File: src/rtl/pipe_stage_buf_pkg.sv
// Shared widths, occupancy encodings and buffer state type for the generic
// pipeline-stage register.
package pipe_stage_buf_pkg;

    localparam int WORD_LEN          = 32;
    localparam int REG_FILE_ADDR_LEN = 5;
    // {WB_EN, MEM_R_EN, dest, ALURes, memReadVal}
    localparam int MEMWB_W           = 2 + REG_FILE_ADDR_LEN + 2 * WORD_LEN;

    localparam logic [1:0] OCC_EMPTY = 2'd0;
    localparam logic [1:0] OCC_ONE   = 2'd1;
    localparam logic [1:0] OCC_TWO   = 2'd2;

    typedef enum logic [1:0] {
        ST_EMPTY = 2'd0,
        ST_ONE   = 2'd1,
        ST_TWO   = 2'd2
    } buf_state_t;

    function automatic logic [1:0] occ_of(input buf_state_t s);
        case (s)
            ST_ONE:  return OCC_ONE;
            ST_TWO:  return OCC_TWO;
            default: return OCC_EMPTY;
        endcase
    endfunction

endpackage

File: src/rtl/sat_counter.sv
// Saturating up-counter used for per-stage stall statistics.
module sat_counter #(
    parameter int W = 16
) (
    input  logic         clk,
    input  logic         rst,
    input  logic         inc,
    output logic [W-1:0] cnt
);

    always_ff @(posedge clk or posedge rst) begin
        if (rst) begin
            cnt <= '0;
        end else if (inc && (cnt != {W{1'b1}})) begin
            cnt <= cnt + 1'b1;
        end
    end

endmodule

File: src/rtl/pipe_stage_buf.sv
// Valid/ready pipeline-stage register with flush, optional two-entry skid
// buffer, occupancy reporting and a saturating stall counter.
module pipe_stage_buf
    import pipe_stage_buf_pkg::*;
#(
    parameter int DATA_W = MEMWB_W,
    parameter int SKID   = 1,
    parameter int CNT_W  = 16
) (
    input  logic              clk,
    input  logic              rst,
    input  logic              flush,
    input  logic              in_valid,
    output logic              in_ready,
    input  logic [DATA_W-1:0] in_data,
    output logic              out_valid,
    input  logic              out_ready,
    output logic [DATA_W-1:0] out_data,
    output logic [1:0]        occupancy,
    output logic [CNT_W-1:0]  stall_cnt
);

    buf_state_t        state, state_nxt;
    logic [DATA_W-1:0] main_q, main_nxt;
    logic [DATA_W-1:0] skid_q, skid_nxt;
    logic              in_fire, out_fire;

    assign out_valid = (state != ST_EMPTY);
    assign in_fire   = in_valid && in_ready;
    assign out_fire  = out_valid && out_ready;
    assign out_data  = main_q;
    assign occupancy = occ_of(state);

    always_ff @(posedge clk or posedge rst) begin
        if (rst) begin
            state  <= ST_EMPTY;
            main_q <= '0;
        end else begin
            state  <= state_nxt;
            main_q <= main_nxt;
        end
    end

    // Main register is zeroed whenever it empties so bubbles carry an all-zero payload.
    always_comb begin
        state_nxt = state;
        main_nxt  = main_q;
        skid_nxt  = skid_q;
        if (flush) begin
            state_nxt = ST_EMPTY;
            main_nxt  = '0;
            skid_nxt  = '0;
        end else begin
            case (state)
                ST_EMPTY: begin
                    if (in_fire) begin
                        state_nxt = ST_ONE;
                        main_nxt  = in_data;
                    end
                end
                ST_ONE: begin
                    if (in_fire && out_fire) begin
                        main_nxt = in_data;
                    end else if (in_fire && (SKID != 0)) begin
                        state_nxt = ST_TWO;
                        skid_nxt  = in_data;
                    end else if (out_fire) begin
                        state_nxt = ST_EMPTY;
                        main_nxt  = '0;
                    end
                end
                ST_TWO: begin
                    if (out_fire) begin
                        state_nxt = ST_ONE;
                        main_nxt  = skid_q;
                        skid_nxt  = '0;
                    end
                end
                default: begin
                    state_nxt = ST_EMPTY;
                    main_nxt  = '0;
                    skid_nxt  = '0;
                end
            endcase
        end
    end

    generate
        if (SKID != 0) begin : g_skid
            logic in_ready_q;

            // in_ready is "skid slot free" as seen after this edge.
            always_ff @(posedge clk or posedge rst) begin
                if (rst) begin
                    skid_q     <= '0;
                    in_ready_q <= 1'b1;
                end else begin
                    skid_q     <= skid_nxt;
                    in_ready_q <= (state_nxt != ST_TWO);
                end
            end

            assign in_ready = in_ready_q;
        end else begin : g_noskid
            logic unused_skid;

            assign unused_skid = ^skid_nxt;
            assign skid_q      = '0;
            assign in_ready    = !out_valid || out_ready;
        end
    endgenerate

    sat_counter #(
        .W(CNT_W)
    ) u_stall_cnt (
        .clk (clk),
        .rst (rst),
        .inc (out_valid && !out_ready),
        .cnt (stall_cnt)
    );

endmodule

File: config.mk
export PLATFORM = ihp-sg13g2
export DESIGN_NAME = pipe_stage_buf
export DESIGN_NICKNAME = d
export VERILOG_FILES = /design/src/rtl/pipe_stage_buf_pkg.sv /design/src/rtl/sat_counter.sv /design/src/rtl/pipe_stage_buf.sv
export SDC_FILE = /design/constraint.sdc
export NUM_CORES = 1
export LEC_CHECK = 0
export ABC_AREA = 1
export BUFFER_PORTS_ARGS = -buffer_cell sg13g2_buf_4
export CORE_ASPECT_RATIO = 0.5
export CORE_MARGIN = 20
export CORE_UTILIZATION = 40
export CTS_CLUSTER_DIAMETER = 80
export CTS_CLUSTER_SIZE = 4
export DETAILED_ROUTE_END_ITERATION = 12
export GPL_TIMING_DRIVEN = 0
export RECOVER_POWER = 25
export REMOVE_ABC_BUFFERS = 1
export SETUP_SLACK_MARGIN = 0.2
export SKIP_LAST_GASP = 1
export SLEW_MARGIN = 20
export SYNTH_ARGS = -nofsm -noshare
export SYNTH_HDL_FRONTEND = slang
export SYNTH_SLANG_ARGS = --single-unit
File: constraint.sdc
create_clock -name clk -period 8.21 [get_ports clk]
set_input_delay 0.821 -clock clk [delete_from_list [all_inputs] [get_ports clk]]
set_output_delay 0.821 -clock clk [all_outputs]
set_load 0.005 [all_outputs]
==> impl_metrics.yaml, run 1 <==
cts:
  cts.clk_slew.worst_paths_ns: 0.03
  cts_setup_buffers: 0
  cts-root-buf: "buf_8"
  ctsResizeCount: 0
  cts_hold_buf: 0
  cts_tree: "built"
  cts.sinks: 161
  numCtsBuffers: 49
  htree_levels: 5
  clockBufferDepth: 3
  clock_latency_ns: 0.36
final_layout:
  num_antenna_cells: 0
  layout_commonest_cell: "buf_4"
  fin_area_um2: 17270
  stdcell_count: 1035
  nets: 1112
  drive_above_1_share: 0.2116
  mostFrequentLayoutCells: "buf_4, dfrbpq_1, o21ai_1"
  syn_to_final_growth_pct: 33.02
pwr:
  ir_drop_v: 0.001329
  fin_total_pwr_uw: 2357
  switching_share: 0.1934
  power_density_nw_per_um2: 136.5
  p_clk_frac: 0.356
  p_int_uw: 1900
  p_sw_uw: 455.7
  p_leak_uw: 0.9716
  combPwrFrac: 0.121
  seqPwrFrac: 0.523
placed_design:
  place_hpwl_mm: 23.65
  placed_cells: 985
  place_area_um2: 15770
  place_congestion: 0.4703
  io_buffers: 166
sta:
  min_period_ns: 2.517
  hold_violations: 0
  setup_viol_count_final: 0
  setup-tns-final_ns: 0
  drv_slew: 0
  rsz0062_at_grt: "false"
  slew_headroom: 0.8580
  drv_fanout: 1
  min_period_over_period: 0.3066
  worst-slew-pin-transition_ns: 0.3560
  skew_ns: 0.004743
  worst_hold_slack_ns: 0.2882
  fmax_mhz: 397.3
run_status:
  status: "finished, violations left"
  violations: "max-fanout violations"
drt:
  wl_mm: 31.00
  via_count: 6458
  route.metal4.wl_um: 766
  drtIter0Drc: 366
  ant_nets: 0
  metal2_length_mm: 18.50
  wire_per_inst_um: 29.95
  wl_metal3_mm: 11.74
  drtPass1Iterations: 4
  viasPerCell: 6.240
  drc: 0
logic_synthesis:
  syn_area_per_cell_um2: 17.06
  netlist_instances: 761
  synth_ff_type: "dfrbpq_1"
  ys_seq_area_frac: 0.6076
  ys_seq_elements: 161
  yosys.cell_types.count: 23
  yosysWarnings: 1
  netlist_area_um2: 12980
critical_path:
  reg2reg_to: "skid_q[25]$_DFFE_PP0P_"
  reg2reg_slack_ns: 6.08
  critical_path_class: "input pin to flip-flop"
  setup.worst_path.start_class: "input pin"
  arrival_ns: 2.74
  reg2reg_from: "in_ready$_DFF_PP1_"
  reg2regPathDepth: 14
  cp_data_required_time_ns: 8.44
  endpoint_kind: "flip-flop"
  crit_path_max_fanout: 8
grt:
  grt-ovfl-total: 0
  grt_pass1_vias: 6711
  antenna_found_initial: 0
  grt_max_degree: 17
  grt_pass1_wl_mm: 47.96
  grt_usage: 0.08270
flow_run:
  max-cap-violations: 0
floorplan:
  fp.dieW_um: 294.8
  n_tap_cell: 0
  coreArea_um2: 30770
  rows: 32
  ios: 167
  initial_core_util: 0.4219
  dieArea_um2: 49350
  die_y_um: 167.4
hold_path:
  hold_path_end: "out_data[47]$_DFFE_PP0P_"
  min-delay-start: "out_data[47]$_DFFE_PP0P_"
  hp-class: "flip-flop to flip-flop"
  whs_path_depth: 2
[power by group through the flow]
stage	combinational, µW	sequential (µW)	clock, µW
floorplan	127	1240	0
global placement	281	1250	0
detailed placement	288	1240	0
CTS	290	1230	845
global route	318	1240	878
finish	286	1230	839
[stage by stage]
stage / setup slack [ns] / utilization
after global routing: 5.506 / 0.5613
after floorplan: 1.750 / -
after CTS: 5.833 / 0.5614
after detailed placement: 5.473 / 0.5124
final: 5.693 / 0.5613
after global placement: -2.972 / 0.4848
[final cells by class]
cell class	instances	area, µm²
Timing Repair Buffer	283	3259
Multi-Input combinational cell	453	4137
Clock inverter	1	5.443
Inverter	88	479.0
Clock buffer	49	1504
Sequential cell	161	7887
Fill cell	1657	13500
[sequential cells by signal (all words and copies together) (netlist names)]
register / flops
out_data: 71
u_stall_cnt.cnt: 16
skid_q: 71
in_ready: 1
state: 2
[worst max-delay path by stage]
stage / cells after the start / slack (ns) / startpoint / endpoint
after floorplan: 3 / 1.75 / flush / skid_q[0]$_DFFE_PP0P_
after global placement: 4 / -2.97 / flush / skid_q[6]$_DFFE_PP0P_
after detailed placement: 15 / 5.47 / in_valid / skid_q[39]$_DFFE_PP0P_
after CTS: 14 / 5.83 / in_valid / skid_q[39]$_DFFE_PP0P_
after global routing: 15 / 5.51 / out_ready / skid_q[25]$_DFFE_PP0P_
final: 15 / 5.69 / out_ready / skid_q[25]$_DFFE_PP0P_
[routing by layer]
metal / track usage / part of all wire / vias up
Metal5: 0 / 0 / -
Metal4: 0 / 0.025 / 0
Metal3: 0.1135 / 0.38 / 126
Metal2: 0.2291 / 0.60 / 3048
Metal1: - / - / 3284
[worst max-delay path, cell delays in order]
cell	delay, ns
dlygate4sd2_1	0.19
inv_1	0.05
o21ai_1	0.07
nand2_1	0.05
nor2_1	0.08
buf_1	0.14
buf_1	0.19
a221oi_1	0.12
buf_1	0.17
buf_1	0.15
buf_1	0.17
buf_1	0.19
buf_1	0.19
nand3_1	0.10
o21ai_1	0.06
[cell usage after synthesis (all sizes together) (2+ instances only)]
cell type	instances	area, µm²
a22oi	71	770.3
o21ai	146	1325
nand2	96	704.0
xnor2	5	72.58
nor3	5	67.13
nand4	2	21.77
inv	88	484.4
dfrbpq	161	7887
xor2	3	43.55
nor2	9	68.95
nand3	104	943.5
a21oi	5	45.36
nor2b	4	36.29
buf	59	475.4
[logic make-up (layout without fill, tap and decap cells)]
kind of cell | after synthesis | in the layout | share of synthesized area
AND/OR/NAND/NOR | 221 | 221 | 0.1426
flip-flops | 161 | 161 | 0.6076
buffers and inverters | 147 | 421 | 0.07394
XOR/XNOR | 8 | 8 | 0.008945
AO/OA/AOI/OAI | 224 | 224 | 0.1670
Note: power is estimated with default switching activity, not from simulation.
==> run 2, diff against run 1 <==
Clock period 8.21 ns to 2.6 ns, I/O delays scaled along.
==> impl_metrics.yaml, run 2 (synthesis gave the netlist of run 1 again) <==
final_layout:
  syn_to_final_growth_pct: 33.06
  num_antenna_cells: 0
  fillCellCount: 1657
  stdcell_count: 1035
  fin_util: 0.5614
  mostFrequentLayoutCells: "buf_4, dfrbpq_1, o21ai_1"
  nets: 1112
  drive_above_1_share: 0.2135
  layout_commonest_cell: "buf_4"
  fin_area_um2: 17280
grt:
  top_usage_layer: "Metal2"
  grt_pass1_wl_mm: 47.96
  antenna_found_initial: 0
  use_metal4: 0
  grt_use_metal3: 0.1135
  grt_usage: 0.08270
  grt_max_degree: 17
  grt_use_metal2: 0.2291
  grt-ovfl-total: 0
  grt_pass1_vias: 6711
critical_path:
  endpoint_kind: "flip-flop"
  setup.worst_path.start_class: "flip-flop"
  cp_data_required_time_ns: 2.83
  critical_path_class: "flip-flop to flip-flop"
  crit_path_max_fanout: 8
  arrival_ns: 2.36
hold_path:
  hp-class: "input pin to flip-flop"
sta:
  min_period_over_period: 0.8203
  drv_fanout: 1
  hold_violations: 0
  min_period_ns: 2.133
  slew_headroom: 0.8541
  worst-slew-pin-transition_ns: 0.3659
  setup_viol_count_final: 0
  drv_slew: 0
  skew_ns: 0.004872
  fmax_mhz: 468.9
  rsz0062_at_grt: "false"
placed_design:
  placed_cells: 985
  place_hpwl_mm: 23.65
  place_area_um2: 15770
  place_congestion: 0.4703
  io_buffers: 166
floorplan:
  fp.dieW_um: 294.8
  coreArea_um2: 30770
  dieArea_um2: 49350
  ios: 167
  rows: 32
  initial_core_util: 0.4219
  n_tap_cell: 0
  die_y_um: 167.4
run_status:
  status: "finished, violations left"
  violations: "max-fanout violations"
drt:
  drtIter0Drc: 364
  wire_per_inst_um: 29.97
  drtPass1Iterations: 4
  via_count: 6443
  ant_nets: 0
  drc: 0
  viasPerCell: 6.225
  wl_mm: 31.02
cts:
  clockBufferDepth: 3
  numCtsBuffers: 49
  clock_latency_ns: 0.36
  cts_tree: "built"
  cts_setup_buffers: 0
  cts.sinks: 161
  cts_hold_buf: 0
  htree_levels: 5
  cts.clk_slew.worst_paths_ns: 0.03
  cts-root-buf: "buf_8"
  ctsResizeCount: 0
flow_run:
  max-cap-violations: 0
pwr:
  p_leak_uw: 0.9716
  power_density_nw_per_um2: 430.8
  ir_drop_v: 0.004191
## run 2: cell types whose count changed in the layout (fill, tap and decap cells not counted), sizes merged
cell         before  now
dlygate4sd2       2    1
buf             330  331
## run 2: area by class of cell
class	instances	area (µm²)	area share
Sequential cell	161	7887	0.4565
Multi-Input combinational cell	453	4137	0.2394
Timing Repair Buffer	283	3259	0.1886
Clock buffer	49	1504	0.08706
Inverter	88	484.4	0.02804
Clock inverter	1	5.443	0.0003151
## run 2: metal layers
layer | wire [µm] | share of wire | up-vias
Metal1 | - | - | 3284
Metal4 | 843 | 0.027 | 0
Metal2 | 18460 | 0.60 | 3034
Metal5 | 0 | 0 | -
Metal3 | 11710 | 0.38 | 125
## run 2: final timing paths
check / startpoint / cells past startpoint / endpoint / slack (ns)
setup / recovery: in_ready$_DFF_PP1_ / 14 / skid_q[25]$_DFFE_PP0P_ / 0.47
hold / removal: in_data[30] / 3 / skid_q[30]$_DFFE_PP0P_ / 0.07
max in group asynchronous: rst / 6 / skid_q[12]$_DFFE_PP0P_ / 1.43
hold reg to reg: out_data[47]$_DFFE_PP0P_ / 2 / out_data[47]$_DFFE_PP0P_ / 0.29
setup reg to reg: in_ready$_DFF_PP1_ / 14 / skid_q[25]$_DFFE_PP0P_ / 0.47
min in group asynchronous: rst / 4 / skid_q[44]$_DFFE_PP0P_ / 0.57
## run 2: stage by stage
stage | setup WS, ns | power, µW | hold slack [ns] | TNS [ns]
3_5_place_dp | 0.4240 | 4826 | 0.2838 | 0
4_1_cts | 0.5065 | 7475 | 0.03681 | 0
5_1_grt | 0.2643 | 7687 | 0.03731 | 0
6_report | 0.4672 | 7443 | 0.06971 | 0
2_1_floorplan | -3.299 | 4319 | 0.2759 | -343.11
3_3_place_gp | -8.021 | 4843 | 0.2802 | -994.66
## run 2: critical path, stage by stage (launching register included)
cell      delay (ns)
dfrbpq_1        0.16
inv_1           0.05
nand2_1         0.09
o21ai_1         0.10
nand2_1         0.08
nor2_1          0.15
buf_1           0.18
buf_1           0.23
a221oi_1        0.08
buf_1           0.15
buf_1           0.13
buf_1           0.15
buf_1           0.17
buf_1           0.16
o21ai_1         0.11
## run 2: power breakdown
| part | switching (µW) | total (µW) | internal, µW |
|---|---|---|---|
| sequential | 118 | 3890 | 3770 |
| clock | 825 | 2650 | 1820 |
| combinational | 498 | 905 | 407 |
| total | 1440 | 7440 | 6000 |
==> run 3, diff against run 2 <==
Clock period 2.6 ns to 2.1 ns, I/O delays scaled along.
==> impl_metrics.yaml, run 3 (synthesis gave the netlist of run 1 again) <==
hold_path:
  hp-class: "input pin to flip-flop"
drt:
  via_count: 6561
  wl_metal3_mm: 11.72
  route.metal4.wl_um: 502
  drc: 0
  wire_per_inst_um: 29.56
  drtPass1Iterations: 4
  wl_mm: 31.30
  ant_nets: 0
  metal2_length_mm: 19.08
  drtIter0Drc: 405
  viasPerCell: 6.195
sta:
  min_period_over_period: 0.8339
  drv_slew: 0
  fmax_mhz: 571.0
  rsz0062_at_grt: "false"
  worst-slew-pin-transition_ns: 0.3590
  setup_viol_count_final: 0
  slew_headroom: 0.8568
  drv_fanout: 1
  hold_violations: 0
  min_period_ns: 1.751
  skew_ns: 0.005364
cts:
  clock_latency_ns: 0.36
  htree_levels: 5
  cts_tree: "built"
  cts.sinks: 161
  clockBufferDepth: 3
  cts-root-buf: "buf_8"
  numCtsBuffers: 49
  cts.clk_slew.worst_paths_ns: 0.03
grt:
  grt-ovfl-total: 0
  grt_pass1_wl_mm: 48.41
  grt_max_degree: 17
  grt_usage: 0.08332
  antenna_found_initial: 0
  grt_pass1_vias: 6768
pwr:
  p_leak_uw: 0.9508
  power_density_nw_per_um2: 523.8
  ir_drop_v: 0.005165
  fin_total_pwr_uw: 9276
critical_path:
  endpoint_kind: "flip-flop"
  arrival_ns: 1.98
  setup.worst_path.start_class: "flip-flop"
  crit_path_max_fanout: 8
  cp_data_required_time_ns: 2.33
  critical_path_class: "flip-flop to flip-flop"
final_layout:
  stdcell_count: 1059
  mostFrequentLayoutCells: "buf_4, dfrbpq_1, o21ai_1"
  syn_to_final_growth_pct: 36.39
  fillCellCount: 1644
  nets: 1136
  drive_above_1_share: 0.2455
  num_antenna_cells: 0
  layout_commonest_cell: "buf_4"
placed_design:
  placed_cells: 985
  place_hpwl_mm: 23.65
  place_congestion: 0.4703
  io_buffers: 166
floorplan:
  ios: 167
  initial_core_util: 0.4219
  dieArea_um2: 49350
  n_tap_cell: 0
  rows: 32
  coreArea_um2: 30770
  fp.dieW_um: 294.8
  die_y_um: 167.4
flow_run:
  max-cap-violations: 0
run_status:
  violations: "max-fanout violations"
  status: "finished, violations left"
[run 3: cell count changes in the layout (fill, tap and decap cells not counted), sizes merged]
cell / delta
buf: +10
dlygate4sd3: +14
[run 3: report_power, final]
group | total (µW) | switching [µW] | internal [µW]
registers | 4820 | 147 | 4670
clock network | 3290 | 1030 | 2260
logic | 1170 | 627 | 545
[run 3: area by class of cell]
cell class                 count  area, µm²  area share
timing repair buffer         307       3661      0.2068
clock inverter                 1      5.443   0.0003074
multi-input combinational    453       4162      0.2350
sequential                   161       7889      0.4455
inverter                      88      486.3     0.02746
clock buffer                  49       1504     0.08494
[run 3: per-stage QoR]
step | TNS [ns] | hold slack, ns | worst slack, ns | cell area [µm²] | util
2_1_floorplan | -485.74 | 0.2759 | -3.787 | 12510 | -
3_3_place_gp | -1132.15 | 0.2802 | -8.471 | 14920 | 0.4848
3_5_place_dp | -0.08143 | 0.2838 | -0.02598 | 15770 | 0.5124
4_1_cts | 0 | 0.0004242 | 0.2006 | 17540 | 0.5700
5_1_grt | 0 | 0.003533 | 0.1923 | 17710 | 0.5755
6_report | 0 | 0.02365 | 0.3488 | 17710 | 0.5755
[run 3: routing by layer]
| metal | global-route usage | vias up | share of wire |
|---|---|---|---|
| Metal1 | - | 3334 | - |
| Metal2 | 0.2322 | 3137 | 0.61 |
| Metal3 | 0.1133 | 90 | 0.37 |
| Metal4 | 0 | 0 | 0.016 |
| Metal5 | 0 | - | 0 |
[run 3: final timing paths]
| path | to | cells past startpoint | slack (ns) | startpoint |
|---|---|---|---|---|
| min in group asynchronous | skid_q[44]$_DFFE_PP0P_ | 4 | 0.50 | rst |
| max in group asynchronous | skid_q[12]$_DFFE_PP0P_ | 6 | 0.99 | rst |
| worst max-delay path | out_data[44]$_DFFE_PP0P_ | 13 | 0.35 | state[0]$_DFF_PP0_ |
| worst min register to register | out_data[47]$_DFFE_PP0P_ | 2 | 0.29 | out_data[47]$_DFFE_PP0P_ |
| worst max register to register | out_data[44]$_DFFE_PP0P_ | 13 | 0.35 | state[0]$_DFF_PP0_ |
| worst min-delay path | skid_q[64]$_DFFE_PP0P_ | 3 | 0.02 | in_data[64] |
[run 3: what timing repair did]
action | 4_1_cts | 5_1_grt
pin swaps | 1 | 7
setup buffers | 1 | 9
hold buffers | 13 | 1
setup endpoints to repair | 72 | 96
resized for setup | 14 | 30
hold endpoints to repair | 13 | 1
[run 3: critical path, cell delays in order, from the launching register on]
cell	delay, ns
dfrbpq_1	0.23
inv_1	0.09
nand2_1	0.08
nand2_2	0.10
inv_4	0.05
buf_2	0.13
nand2b_1	0.11
nand2_1	0.05
buf_1	0.14
buf_4	0.15
buf_1	0.15
buf_1	0.20
nand2_1	0.09
o21ai_1	0.05
